==> src/rtl/phase_timer_if.sv <==
// Control/lamp bundle between the intersection sequencer and one phase_timer.
// master: sequencer side; slave: phase_timer side.
interface phase_timer_if;
    logic       enable;
    logic       clear;
    logic       service;
    logic       lamp_red;
    logic       lamp_yellow;
    logic       lamp_green;
    logic       done;
    logic       busy;
    logic [7:0] sec_left;

    modport master (
        output enable, clear, service,
        input  lamp_red, lamp_yellow, lamp_green, done, busy, sec_left
    );

    modport slave (
        input  enable, clear, service,
        output lamp_red, lamp_yellow, lamp_green, done, busy, sec_left
    );
endinterface

==> src/rtl/phase_timer.sv <==
// Per-approach phase executor: times green then yellow from a seconds prescaler,
// drives the lamps and reports done back to the sequencer. Service mode flashes yellow.
// Optional macro PHASE_TIMER_BLINK_EN blinks green during the last BLINK_SEC seconds.
module phase_timer #(
    parameter int unsigned DIV_FACTOR = 10,
    parameter int unsigned GREEN_SEC  = 5,
    parameter int unsigned YELLOW_SEC = 2,
    parameter int unsigned BLINK_SEC  = 2
) (
    input  logic          clk,
    input  logic          rst_n,
    phase_timer_if.slave  ctrl_io
);

    typedef enum logic [2:0] {
        StIdle    = 3'd0,
        StGreen   = 3'd1,
        StYellow  = 3'd2,
        StDone    = 3'd3,
        StService = 3'd4
    } state_e;

    localparam logic [15:0] DivLast    = 16'(DIV_FACTOR - 1);
    localparam logic [7:0]  GreenSec   = 8'(GREEN_SEC);
    localparam logic [7:0]  GreenLast  = 8'(GREEN_SEC - 1);
    localparam logic [7:0]  YellowSec  = 8'(YELLOW_SEC);
    localparam logic [7:0]  YellowLast = 8'(YELLOW_SEC - 1);
`ifdef PHASE_TIMER_BLINK_EN
    localparam logic [15:0] DivHalf    = 16'(DIV_FACTOR / 2);
    localparam logic [7:0]  BlinkStart = 8'(GREEN_SEC - BLINK_SEC);
`endif

    state_e      state_q, state_d;
    logic [15:0] presc_q, presc_d;
    logic [7:0]  sec_q, sec_d;
    logic        flash_q, flash_d;
    logic        running;
    logic        tick;

    assign running = (state_q == StGreen) || (state_q == StYellow) || (state_q == StService);
    assign tick    = running && (presc_q == DivLast);

    // State and counter registers.
    always_ff @(posedge clk or negedge rst_n) begin
        if (!rst_n) begin
            state_q <= StIdle;
            presc_q <= '0;
            sec_q   <= '0;
            flash_q <= 1'b0;
        end else begin
            state_q <= state_d;
            presc_q <= presc_d;
            sec_q   <= sec_d;
            flash_q <= flash_d;
        end
    end

    // Next state: service > clear > enable in every state; illegal codes fall back to idle.
    always_comb begin
        state_d = state_q;
        sec_d   = sec_q;
        flash_d = flash_q;
        presc_d = running ? (tick ? 16'd0 : presc_q + 16'd1) : 16'd0;

        case (state_q)
            StIdle: begin
                if (ctrl_io.service) begin
                    state_d = StService;
                    flash_d = 1'b1;
                end else if (ctrl_io.enable) begin
                    state_d = StGreen;
                    sec_d   = '0;
                end
            end
            StGreen: begin
                if (ctrl_io.service) begin
                    state_d = StService;
                    flash_d = 1'b1;
                    sec_d   = '0;
                end else if (ctrl_io.clear) begin
                    state_d = StIdle;
                    sec_d   = '0;
                end else if (tick) begin
                    if (sec_q == GreenLast) begin
                        state_d = StYellow;
                        sec_d   = '0;
                    end else begin
                        sec_d = sec_q + 8'd1;
                    end
                end
            end
            StYellow: begin
                if (ctrl_io.service) begin
                    state_d = StService;
                    flash_d = 1'b1;
                    sec_d   = '0;
                end else if (ctrl_io.clear) begin
                    state_d = StIdle;
                    sec_d   = '0;
                end else if (tick) begin
                    if (sec_q == YellowLast) begin
                        state_d = StDone;
                        sec_d   = '0;
                    end else begin
                        sec_d = sec_q + 8'd1;
                    end
                end
            end
            StDone: begin
                if (ctrl_io.service) begin
                    state_d = StService;
                    flash_d = 1'b1;
                end else if (ctrl_io.clear) begin
                    state_d = StIdle;
                end
            end
            StService: begin
                if (!ctrl_io.service) begin
                    state_d = StIdle;
                    flash_d = 1'b0;
                end else if (tick) begin
                    flash_d = ~flash_q;
                end
            end
            default: begin
                state_d = StIdle;
                sec_d   = '0;
                flash_d = 1'b0;
            end
        endcase

        // Every interval starts from a fresh second.
        if (state_d != state_q) begin
            presc_d = '0;
        end
    end

    // Lamp/status decode from registered state only.
    always_comb begin
        ctrl_io.lamp_red    = 1'b0;
        ctrl_io.lamp_yellow = 1'b0;
        ctrl_io.lamp_green  = 1'b0;
        ctrl_io.done        = 1'b0;
        ctrl_io.busy        = 1'b0;
        ctrl_io.sec_left    = 8'd0;
        case (state_q)
            StGreen: begin
                ctrl_io.lamp_green = 1'b1;
`ifdef PHASE_TIMER_BLINK_EN
                if ((BLINK_SEC != 0) && (sec_q >= BlinkStart)) begin
                    ctrl_io.lamp_green = (presc_q < DivHalf);
                end
`endif
                ctrl_io.busy     = 1'b1;
                ctrl_io.sec_left = GreenSec - sec_q;
            end
            StYellow: begin
                ctrl_io.lamp_yellow = 1'b1;
                ctrl_io.busy        = 1'b1;
                ctrl_io.sec_left    = YellowSec - sec_q;
            end
            StDone: begin
                ctrl_io.lamp_red = 1'b1;
                ctrl_io.done     = 1'b1;
            end
            StService: begin
                ctrl_io.lamp_yellow = flash_q;
            end
            default: begin
                ctrl_io.lamp_red = 1'b1;
            end
        endcase
    end

endmodule
==> src/flat_wrapper.sv <==
// flat-port wrapper written by rule: the top's interface ports become plain ports
module phase_timer_flat 
#(
    parameter int unsigned DIV_FACTOR = 10,
    parameter int unsigned GREEN_SEC  = 5,
    parameter int unsigned YELLOW_SEC = 2,
    parameter int unsigned BLINK_SEC  = 2
)
  (clk, rst_n, ctrl_io_enable, ctrl_io_clear, ctrl_io_service, ctrl_io_lamp_red, ctrl_io_lamp_yellow, ctrl_io_lamp_green, ctrl_io_done, ctrl_io_busy, ctrl_io_sec_left);
  phase_timer_if ctrl_io_i ();
  input  logic clk;
  input  logic rst_n;
  input wire logic [$bits(ctrl_io_i.enable)-1:0] ctrl_io_enable;
  input wire logic [$bits(ctrl_io_i.clear)-1:0] ctrl_io_clear;
  input wire logic [$bits(ctrl_io_i.service)-1:0] ctrl_io_service;
  output wire logic [$bits(ctrl_io_i.lamp_red)-1:0] ctrl_io_lamp_red;
  output wire logic [$bits(ctrl_io_i.lamp_yellow)-1:0] ctrl_io_lamp_yellow;
  output wire logic [$bits(ctrl_io_i.lamp_green)-1:0] ctrl_io_lamp_green;
  output wire logic [$bits(ctrl_io_i.done)-1:0] ctrl_io_done;
  output wire logic [$bits(ctrl_io_i.busy)-1:0] ctrl_io_busy;
  output wire logic [$bits(ctrl_io_i.sec_left)-1:0] ctrl_io_sec_left;
  assign ctrl_io_i.enable = ctrl_io_enable;
  assign ctrl_io_i.clear = ctrl_io_clear;
  assign ctrl_io_i.service = ctrl_io_service;
  assign ctrl_io_lamp_red = ctrl_io_i.lamp_red;
  assign ctrl_io_lamp_yellow = ctrl_io_i.lamp_yellow;
  assign ctrl_io_lamp_green = ctrl_io_i.lamp_green;
  assign ctrl_io_done = ctrl_io_i.done;
  assign ctrl_io_busy = ctrl_io_i.busy;
  assign ctrl_io_sec_left = ctrl_io_i.sec_left;
  phase_timer #(.DIV_FACTOR(DIV_FACTOR), .GREEN_SEC(GREEN_SEC), .YELLOW_SEC(YELLOW_SEC), .BLINK_SEC(BLINK_SEC)) u_core (.clk(clk), .rst_n(rst_n), .ctrl_io(ctrl_io_i));
endmodule
==> config.mk <==
export PLATFORM = ihp-sg13g2
export DESIGN_NAME = phase_timer_flat
export DESIGN_NICKNAME = d
export VERILOG_FILES = /design/src/rtl/phase_timer_if.sv /design/src/rtl/phase_timer.sv /design/src/flat_wrapper.sv
export SDC_FILE = /design/constraint.sdc
export NUM_CORES = 1
export LEC_CHECK = 0
export BUFFER_PORTS_ARGS = -buffer_cell sg13g2_buf_4
export CAP_MARGIN = 30
export CORE_MARGIN = 20
export CORE_UTILIZATION = 55
export DETAILED_ROUTE_END_ITERATION = 8
export PLACE_DENSITY = 0.76
export SLEW_MARGIN = 20
export SYNTH_ARGS = -nofsm -noshare
export SYNTH_HDL_FRONTEND = slang
export SYNTH_SLANG_ARGS = --single-unit
==> constraint.sdc <==
create_clock -name clk -period 1.4 [get_ports clk]
set_input_delay 0.07 -clock clk [delete_from_list [all_inputs] [get_ports clk]]
set_output_delay 0.07 -clock clk [all_outputs]
set_load 0.005 [all_outputs]
==> results.md, run 1 <==
* Min-Delay Path Class: in2reg
* Pwr/cell area at 364 nW/um2
* Initial antenna violation count at 0
* Post-Syn Area at 3440 um2
* Initial DRC count at 104
* Buffers on Ports at 17
* Final instance area at 3970 um2
* Vias post-DR at 1,750
* Tot Pwr at 0.00145 W
* WP data arrival at 1.22 ns
* Crit start category: flip-flop
* Ratio of cells with drive above 1 in the final layout at 15.4%
* Clock network fraction of total power at 19.9%
* Ant diodes at 0
* Syn Nets at 244
* Critical-path cell list: nand2b_2 -> nor2_2 -> buf_1 -> nand3_1 -> o21ai_1 -> a21o_1 -> buf_4
* FMAX at 775 MHz
* Seq pwr share at 75.4%
* FP Rows at 20
* Clock buffer depth at 2
* DIE AREA at 14,200 um2
* Placeable Area at 5950 um2
* First-pass GRT wire length at 10,000 um
* Die Wd at 119 um
* DRC at 0
* Antenna-violating nets left at 0
* Total GRT Usage at 6.09%
* Peak VDD IR at 5.49 mV
* Sink Count at 28
* Die H at 119 um
* Actual slew at the worst max-slew pin at 0.249 ns
* CTS clk-pin slew, worst paths at 0.05 ns
* Routability cong. at 0.479
* Tapcells at 0
* Worst Setup End Kind: output pin
* Final period utilization at 92.1%
* Cell family with most CP delay: simple AND/OR/NAND/NOR gates
* Area grow syn2layout at 15.3%
* Tmin final at 1.29 ns
* Vias in the first global route at 1,742
* Clk root buf: buf_4
* Most frequent cells in the layout: 34 x buf_1, 26 x dfrbpq_1, 25 x nor2_1
* Fillers at 311
* Relative slew slack at 90.1%
* Hpwl dp at 4550 um
* Comb pwr share at 4.7%
* Sequential-to-total area share from yosys stat at 39.9%
* Hold Violations, Final at 0
* Yosys warning total at 1
* Internal at 0.00125 W
* Initial core utilization at 57.8%
* Max-fanout violation count at 0
* Fin Hold WS at 0.0454 ns
* CTS tree: built
* Post-synth cell types at 30
* Syn Inst Count at 239
* Syn avg cell area at 14.4 um2
* Drt wl/cell at 20.9 um
* Post-synthesis register bit count at 28
* Commonest non-fill, non-tap cell in the layout: buf_1
* LEAKAGE at 144 nW
* TritonCTS Buffers at 5
* Status: completed
* Clock skew at 0.00253 ns
* Worst setup path category: reg2out
* Routed Wire Length at 5940 um
* Nets at 292
* Max Cap Viol at 0
* Slowest-stage cell, CP: dfrbpq_1
* Buf/Inv on CP at 2
* H-tree depth at 2
* WP data required at 1.33 ns
* Net load switching power at 0.000200 W
* Sw Share at 13.8%
* # setup viols final at 0
* Grt total ovfl at 0
* Largest stage delay on the critical path at 0.22 ns
* Worst-skew pair later-pin latency at 0.19 ns
* Placed inst area at 3780 um2
* Max-slew violations at 0
* Largest net degree at the start of global routing at 9
* Maximum fanout along the worst path at 8
* Io pins at 18
* First-pass DRT Iterations at 4
* Average vias per placed instance at 6.14
power by group through the flow:
stage	Sequential [W]	Clock (W)	Combinational (W)
floorplan	0.00110	0	0.0000327
global placement	0.00110	0	0.0000674
detailed placement	0.00110	0	0.0000684
CTS	0.00109	0.000293	0.0000685
global route	0.00109	0.000320	0.0000769
finish	0.00109	0.000287	0.0000683
worst min-delay path, cell delays in order:
cell and delay [ns]:
buf_4 0.07, inv_1 0.04, a21oi_1 0.03
sequential cells by signal, summed over array words and instances (netlist names):
name and count:
u_core.sec_q 8, u_core.presc_q 16, u_core.state_q 3, u_core.flash_q 1
final timing paths:
kind,from,endpoint,slack [ns],cells after the start
setup reg to reg,u_core.presc_q[13],u_core.sec_q[5],0.12,6
hold reg to reg,u_core.state_q[2],u_core.state_q[2],0.34,1
hold / removal,ctrl_io_service,u_core.state_q[2],0.05,3
max in group asynchronous,rst_n,u_core.sec_q[4],1.03,2
min in group asynchronous,rst_n,u_core.state_q[1],0.08,1
setup / recovery,u_core.state_q[2],ctrl_io_sec_left[2],0.11,7
synthesized netlist by cell type, drive strengths merged:
cell,instances,area share (%)
a22oi,7,2.2
and3,2,0.74
inv,12,1.9
nor2b,5,1.3
a21oi,17,4.6
xor2,10,4.2
or4,1,0.42
o21ai,20,5.3
nand2,17,3.6
nand2b,3,0.79
a21o,5,1.8
xnor2,7,3.0
nor3,12,3.6
nand4,11,3.5
and2,8,2.2
buf,13,3.5
mux2,3,1.6
nor2,30,6.8
nand3,9,2.4
nand3b,3,1.1
dfrbpq,28,40
nor4,10,4.1
or2,6,1.6
stage by stage:
step	std cells	setup WS [ns]	utilization (%)	TNS (ns)
2_1_floorplan	239	0.294	-	0
3_3_place_gp	272	0.168	63.5	0
3_5_place_dp	272	0.146	63.5	0
4_1_cts	277	0.0209	64.8	0
5_1_grt	285	-0.0107	66.7	-0.0107
6_report	285	0.110	66.7	0
cell type report:
class	instances	area [um2]	area share, %
sequential	28	1380	34.7
multi-input combinational	186	1910	48.2
inverter	12	67.1	1.69
clock buffer	5	72.6	1.83
timing repair buffer	54	541	13.6
metal layers:
| metal | vias up | wire length, um | GRT usage [%] |
|---|---|---|---|
| Metal1 | 949 | - | - |
| Metal2 | 783 | 3380 | 16.0 |
| Metal3 | 18 | 2510 | 9.25 |
| Metal4 | 0 | 48 | 0 |
| Metal5 | - | 0 | 0 |
logic make-up (layout without fill, tap and decap cells):
group / Yosys count / in the layout / share of synthesized area, %
AO/OA/AOI/OAI: 49 / 49 / 14.0
AND/OR/NAND/NOR: 117 / 117 / 32.0
multiplexers: 3 / 3 / 1.58
flip-flops: 28 / 28 / 39.9
buffers and inverters: 25 / 71 / 5.38
XOR/XNOR: 17 / 17 / 7.17
what timing repair did:
item | 4_1_cts | 5_1_grt
hold endpoints to repair | 0 | 0
hold buffers | 0 | 0
setup buffers | 0 | 8
endpoints found under the setup margin | 5 | 9
pin swaps | 0 | 2
gates resized for setup | 1 | 9
Power figures use the tool's default switching activity.
==> run 2: changes to the inputs <==
--- a/config.mk
+++ b/config.mk
@@ -10,7 +10,8 @@
 export CORE_MARGIN = 20
 export CORE_UTILIZATION = 55
 export DETAILED_ROUTE_END_ITERATION = 8
-export PLACE_DENSITY = 0.76
+export HOLD_SLACK_MARGIN = 0.05
+export PLACE_DENSITY = 0.87
 export SLEW_MARGIN = 20
 export SYNTH_ARGS = -nofsm -noshare
 export SYNTH_HDL_FRONTEND = slang
==> run 2 against run 1 <==
- sequential share of layout area increased by 0.57 points
- routed wire length fell by 1.9%
- global-route usage fell by 0.28 points
- die area stayed put
- worst hold slack better by 0.013 ns
- count of clock-buffer cells in the layout stayed put
- critical path type is now reg2reg
- largest cell class unchanged
- largest power group unchanged
==> results.md, run 2 (synthesized netlist as in run 1, its figures left out) <==
* Status: completed
* Initial core utilization at 57.8% (unchanged)
* Routability cong. at 0.474 (-0.98%)
* Ant diodes at 0 (unchanged)
* Ratio of cells with drive above 1 in the final layout at 13.9% (-1.5 points)
* Footprint of the multi-input gates at 1900 um2 (-0.76%)
* Setup slack after layout at 0.107 ns (-0.00377 ns)
* Hold EP: u_core.state_q[2]
* Worst R2R Start: u_core.presc_q[13]
* Vias in the first global route at 1,697 (-2.6%)
* RSZ-0062 raised after global routing: no
* Peak VDD IR at 3.61 mV (-34%)
* Max-fanout violation count at 0 (unchanged)
* Final period utilization at 92.4% (+0.27 points)
* Cells on worst reg2reg path at 6 (unchanged)
* Crit start category: flip-flop
* Average vias per placed instance at 6.30 (+2.6%)
* Initial antenna violation count at 0 (unchanged)
* Worst reg2reg path endpoint: u_core.sec_q[5]
* Most frequent cells in the layout: 29 x buf_1, 28 x dfrbpq_1, 25 x nor2_1
* Tmin final at 1.29 ns (+0.00377 ns)
* Routed Wire Length at 5830 um (-1.9%)
* Max Cap Viol at 0 (unchanged)
* WP data required at 1.48 ns (+0.15 ns)
* Comb pwr share at 4.7% (about the same)
* Worst Hold Launch: ctrl_io_service
* Clock buffer depth at 2 (unchanged)
* Vias post-DR at 1,764 (+0.80%)
* Min-Delay Path Class: in2reg
* Die Wd at 119 um (unchanged)
* DRC at 0 (unchanged)
* Tapcells at 0 (unchanged)
* Grt total ovfl at 0 (unchanged)
* Hold_buf cts at 0 (unchanged)
* Hpwl dp at 4620 um (+1.6%)
* Total area of sequential cells at 1370 um2 (-0.26%)
* Die H at 119 um (unchanged)
* Nets at 287 (-1.7%)
* Pwr/cell area at 370 nW/um2 (+1.6%)
* Internal at 0.00124 W (about the same)
* Worst R2R Setup Slack at 0.11 ns (about the same)
* Worst-skew pair later-pin latency at 0.19 ns (about the same)
* Buffers on Ports at 17 (unchanged)
* WP data arrival at 1.37 ns (+0.15 ns)
* Fillers at 322 (+3.5%)
* DIE AREA at 14,200 um2 (unchanged)
* Placeable Area at 5950 um2 (unchanged)
* Clk root buf: buf_4
* FP Rows at 20 (unchanged)
* Register name with the most flops: u_core.presc_q
* Initial DRC count at 141 (+36%)
* Seq pwr share at 75.6% (+0.2 points)
* Largest register FFs at 16 (unchanged)
* Sink Count at 28 (unchanged)
* Tot Pwr at 0.00144 W (-0.27%)
* Actual slew at the worst max-slew pin at 0.282 ns (+0.0328 ns)
* Worst Setup End Kind: flip-flop
* Post-Place Setup Slack at 0.0931 ns (-0.0527 ns)
* Antenna-violating nets left at 0 (unchanged)
* First-pass GRT wire length at 9500 um (-5.2%)
* Io pins at 18 (unchanged)
* WHS Path Cells at 3 (unchanged)
* FMAX at 773 MHz (-0.29%)
* Setup tns final at 0 ns (unchanged)
* TritonCTS Buffers at 5 (unchanged)
* H-tree depth at 2 (unchanged)
* Fin util at 65.4% (-1.3 points)
* Largest net degree at the start of global routing at 9 (unchanged)
* CTS tree: built
* Max-slew violations at 0 (unchanged)
* Sw Share at 13.6% (-0.23 points)
* # setup viols final at 0 (unchanged)
* First-pass DRT Iterations at 4 (unchanged)
* Hold Violations, Final at 0 (unchanged)
* Worst setup path category: reg2reg
* Total GRT Usage at 5.82% (-0.28 points)
* Drt wl/cell at 20.8 um (-0.18%)
* Net load switching power at 0.000196 W (-1.9%)
* CTS clk-pin slew, worst paths at 0.05 ns (about the same)
* Commonest non-fill, non-tap cell in the layout: buf_1
* Clock skew at 0.00541 ns (+0.00288 ns)
* Relative slew slack at 88.8% (-1.3 points)
* Largest regs: u_core.presc_q: 16 flops, u_core.sec_q: 8 flops, u_core.state_q: 3 flops
* Clock network fraction of total power at 19.7% (-0.2 points)
* LEAKAGE at 144 nW (+0.39%)
* Area grow syn2layout at 13.2%
* Maximum fanout along the worst path at 7 (-1)
-- run 2: metrics by stage --
step           std cells  area, um2  hold slack (ns)
3_3_place_gp         271       3770            0.245
4_1_cts              276       3840           0.0522
5_1_grt              280       3890           0.0618
2_1_floorplan        239       3440            0.159
3_5_place_dp         271       3770            0.255
6_report             280       3890           0.0586
-- run 2: final cells by class --
| cell class | instances | area share (%) |
|---|---|---|
| Sequential cell | 28 | 35.2 |
| Inverter | 12 | 1.72 |
| Clock buffer | 5 | 1.86 |
| Multi-Input combinational cell | 186 | 48.7 |
| Timing Repair Buffer | 49 | 12.4 |
-- run 2: worst max-delay path by stage --
stage	startpoint	end	slack, ns	cells after the start
after global routing	u_core.state_q[2]	ctrl_io_sec_left[3]	0.004	8
final	u_core.presc_q[13]	u_core.sec_q[5]	0.11	6
after CTS	u_core.state_q[1]	ctrl_io_sec_left[5]	0.02	7
after floorplan	u_core.presc_q[8]	u_core.sec_q[7]	0.29	6
after global placement	u_core.presc_q[8]	u_core.sec_q[5]	0.18	6
after detailed placement	u_core.presc_q[13]	u_core.sec_q[5]	0.09	6
-- run 2: timing repair --
item | 4_1_cts | 5_1_grt
gates resized for setup | 0 | 6
setup buffers | 0 | 4
setup endpoints to repair | 0 | 8
-- run 2: per-layer routing --
layer,global-route usage (%),up-vias,wire length (um)
Metal2,15.2,791,3230
Metal5,0,-,0
Metal3,8.89,35,2450
Metal4,0,0,139
Metal1,-,938,-
-- run 2: power by group through the flow --
stage | Sequential, W | Combinational, W | Clock [W]
after floorplan | 0.00110 | 0.0000327 | 0
after global placement | 0.00110 | 0.0000666 | 0
after detailed placement | 0.00110 | 0.0000675 | 0
after CTS | 0.00109 | 0.0000680 | 0.000292
after global routing | 0.00109 | 0.0000748 | 0.000316
final | 0.00109 | 0.0000683 | 0.000283
-- run 2: critical path, cell delays in order (launching register included) --
cell and delay (ns):
dfrbpq_1 0.23, nor4_2 0.17, nand4_1 0.14, buf_2 0.15, or2_1 0.18, nor4_1 0.20, a21o_1 0.11
==> run 3: changes to the inputs <==
--- a/config.mk
+++ b/config.mk
@@ -10,8 +10,9 @@
 export CORE_MARGIN = 20
 export CORE_UTILIZATION = 55
 export DETAILED_ROUTE_END_ITERATION = 8
+export GPL_TIMING_DRIVEN = 0
 export HOLD_SLACK_MARGIN = 0.05
-export PLACE_DENSITY = 0.87
+export PLACE_DENSITY = 0.76
 export SLEW_MARGIN = 20
 export SYNTH_ARGS = -nofsm -noshare
 export SYNTH_HDL_FRONTEND = slang
==> constraint.sdc (replaced) <==
create_clock -name clk -period 1.5 [get_ports clk]
set_input_delay 0.075 -clock clk [delete_from_list [all_inputs] [get_ports clk]]
set_output_delay 0.075 -clock clk [all_outputs]
set_load 0.005 [all_outputs]
==> run 3 against run 2 <==
- flip-flop and latch count did not move
- clock power about the same
- sequential share of layout area fell by 0.66 points
- final area grew 2.1%
- count of clock-buffer cells in the layout did not move
- largest cell class unchanged
==> results.md, run 3 (synthesized netlist as in run 1, its figures left out) <==
* Status: completed
* Buffers on Ports at 17 (unchanged)
* Initial antenna violation count at 0 (unchanged)
* Pwr/cell area at 344 nW/um2 (-7.1%)
* DIE AREA at 14,200 um2 (unchanged)
* Placeable Area at 5950 um2 (unchanged)
* Hold Violations, Final at 0 (unchanged)
* Vias post-DR at 1,829 (+3.7%)
* FP Rows at 20 (unchanged)
* # setup viols final at 0 (unchanged)
* WP data required at 1.42 ns (-0.06 ns)
* Clock buffer depth at 2 (unchanged)
* Fillers at 318 (-1.2%)
* Min-Delay Path Class: in2reg
* Grt total ovfl at 0 (unchanged)
* Total GRT Usage at 6.48% (+0.66 points)
* H-tree depth at 2 (unchanged)
* Final period utilization at 92.5%
* Metal4 Track Usage GR at 0% (unchanged)
* Largest net degree at the start of global routing at 9 (unchanged)
* CTS clk-pin slew, worst paths at 0.05 ns (about the same)
* Comb pwr share at 4.9% (+0.2 points)
* Vias in the first global route at 1,767 (+4.1%)
* Actual slew at the worst max-slew pin at 0.266 ns (-0.0157 ns)
* Worst Setup End Kind: output pin
* Routability cong. at 0.480 (+1.3%)
* First-pass DRT Iterations at 4 (unchanged)
* Global Route Metal3 Usage at 10.2% (+1.3 points)
* LEAKAGE at 141 nW (-2.5%)
* Fin Hold WS at 0.150 ns (+0.0913 ns)
* Routed Wire Length at 6320 um (+8.5%)
* Hpwl dp at 4700 um (+1.7%)
* Maximum fanout along the worst path at 8 (+1)
* Nets at 290 (+1.0%)
* Clock skew at 0.00461 ns (-0.000797 ns)
* WP data arrival at 1.31 ns (-0.06 ns)
* Commonest non-fill, non-tap cell in the layout: dfrbpq_1
* GR peak layer: Metal2
* Max-fanout violation count at 0 (unchanged)
* Internal at 0.00116 W (-6.5%)
* CTS tree: built
* Initial DRC count at 157 (+11%)
* Max Cap Viol at 0 (unchanged)
* Clk root buf: buf_4
* Die Wd at 119 um (unchanged)
* Io pins at 18 (unchanged)
* Largest register FFs at 16 (unchanged)
* Max-slew violations at 0 (unchanged)
* Peak VDD IR at 4.09 mV (+13%)
* First-pass GRT wire length at 10,500 um (+11%)
* Clock network fraction of total power at 20.7% (+1.0 points)
* Relative slew slack at 89.4% (+0.63 points)
* Final instance area at 3970 um2 (+2.1%)
* Initial core utilization at 57.8% (unchanged)
* Most frequent cells in the layout: 27 x dfrbpq_1, 25 x nor2_1, 24 x buf_1, 24 x buf_4, 20 x o21ai_1
* Ant diodes at 0 (unchanged)
* Area grow syn2layout at 15.5%
* Average vias per placed instance at 6.46 (+2.6%)
* Worst-skew pair later-pin latency at 0.20 ns (about the same)
* Sink Count at 28 (unchanged)
* TritonCTS Buffers at 5 (unchanged)
* Tmin final at 1.39 ns
* Antenna-violating nets left at 0 (unchanged)
* Sw Share at 14.9% (+1.3 points)
* Largest regs: u_core.presc_q: 16 flops, u_core.sec_q: 8 flops, u_core.state_q: 3 flops
* Die H at 119 um (unchanged)
* DRC at 0 (unchanged)
* Routing usage on Metal2 at 16.5% (+1.3 points)
* FMAX at 721 MHz
* Ratio of cells with drive above 1 in the final layout at 17.3% (+3.4 points)
* Seq pwr share at 74.4% (-1.2 points)
* Worst setup path category: reg2out
* Placed inst area at 3800 um2 (+0.87%)
* Net load switching power at 0.000203 W (+3.6%)
* Register name with the most flops: u_core.presc_q
* Drt wl/cell at 22.3 um (+7.3%)
* Tapcells at 0 (unchanged)
* Crit start category: flip-flop
run 3: cell type report:
cell class	instances	area [um2]	area share, %
repair buffers	39	434	10.9
flip-flops and latches	28	1370	34.6
plain buffers	13	120	3.01
inverters	12	67.1	1.69
clock buffers	5	72.6	1.83
multi-input cells	186	1910	48.0
run 3: timing repair:
action	in CTS	in global routing
gates resized for setup	5	7
setup endpoints to repair	8	7
pin swaps	0	3
hold endpoints to repair	1	0
setup buffers	0	5
hold buffers	1	0
run 3: layer usage:
layer   routed length, um  vias up
Metal2               3410      828
Metal3               2710       55
Metal4                199        2
Metal1                  -      944
Metal5                  9        -
run 3: path summary, 6_finish.rpt:
kind | start | to | slack (ns) | depth (start not counted)
max in group asynchronous | rst_n | u_core.presc_q[11] | 1.02 | 3
max | u_core.state_q[2] | ctrl_io_sec_left[5] | 0.11 | 9
min in group asynchronous | rst_n | u_core.sec_q[7] | 0.33 | 3
min | ctrl_io_clear | u_core.state_q[1] | 0.15 | 3
min reg2reg | u_core.presc_q[0] | u_core.presc_q[0] | 0.34 | 1
max reg2reg | u_core.presc_q[13] | u_core.sec_q[5] | 0.13 | 7
run 3: critical path: stages (launching register included):
cell      delay, ns
dfrbpq_1       0.23
nor2_1         0.12
nand2_2        0.10
inv_2          0.09
buf_2          0.11
buf_4          0.12
a22oi_1        0.08
and2_1         0.10
a21oi_1        0.07
buf_4          0.10
run 3: metrics by stage:
stage,std cells,util [%],worst slack (ns),total power [W],TNS (ns)
finish,283,66.8,0.113,0.00137,0
global route,283,66.8,-0.0236,0.00141,-0.0236
detailed placement,272,63.9,-0.0194,0.00110,-0.0194
CTS,278,65.6,0.0138,0.00137,0
global placement,256,62.0,0.222,0.00109,0
floorplan,239,-,0.394,0.00106,0
run 3: power groups by stage:
stage	sequential, W	combinational [W]	clock [W]
2_1_floorplan	0.00103	0.0000305	0
3_3_place_gp	0.00103	0.0000589	0
3_5_place_dp	0.00103	0.0000640	0
4_1_cts	0.00102	0.0000664	0.000288
5_1_grt	0.00102	0.0000746	0.000315
6_report	0.00102	0.0000673	0.000283
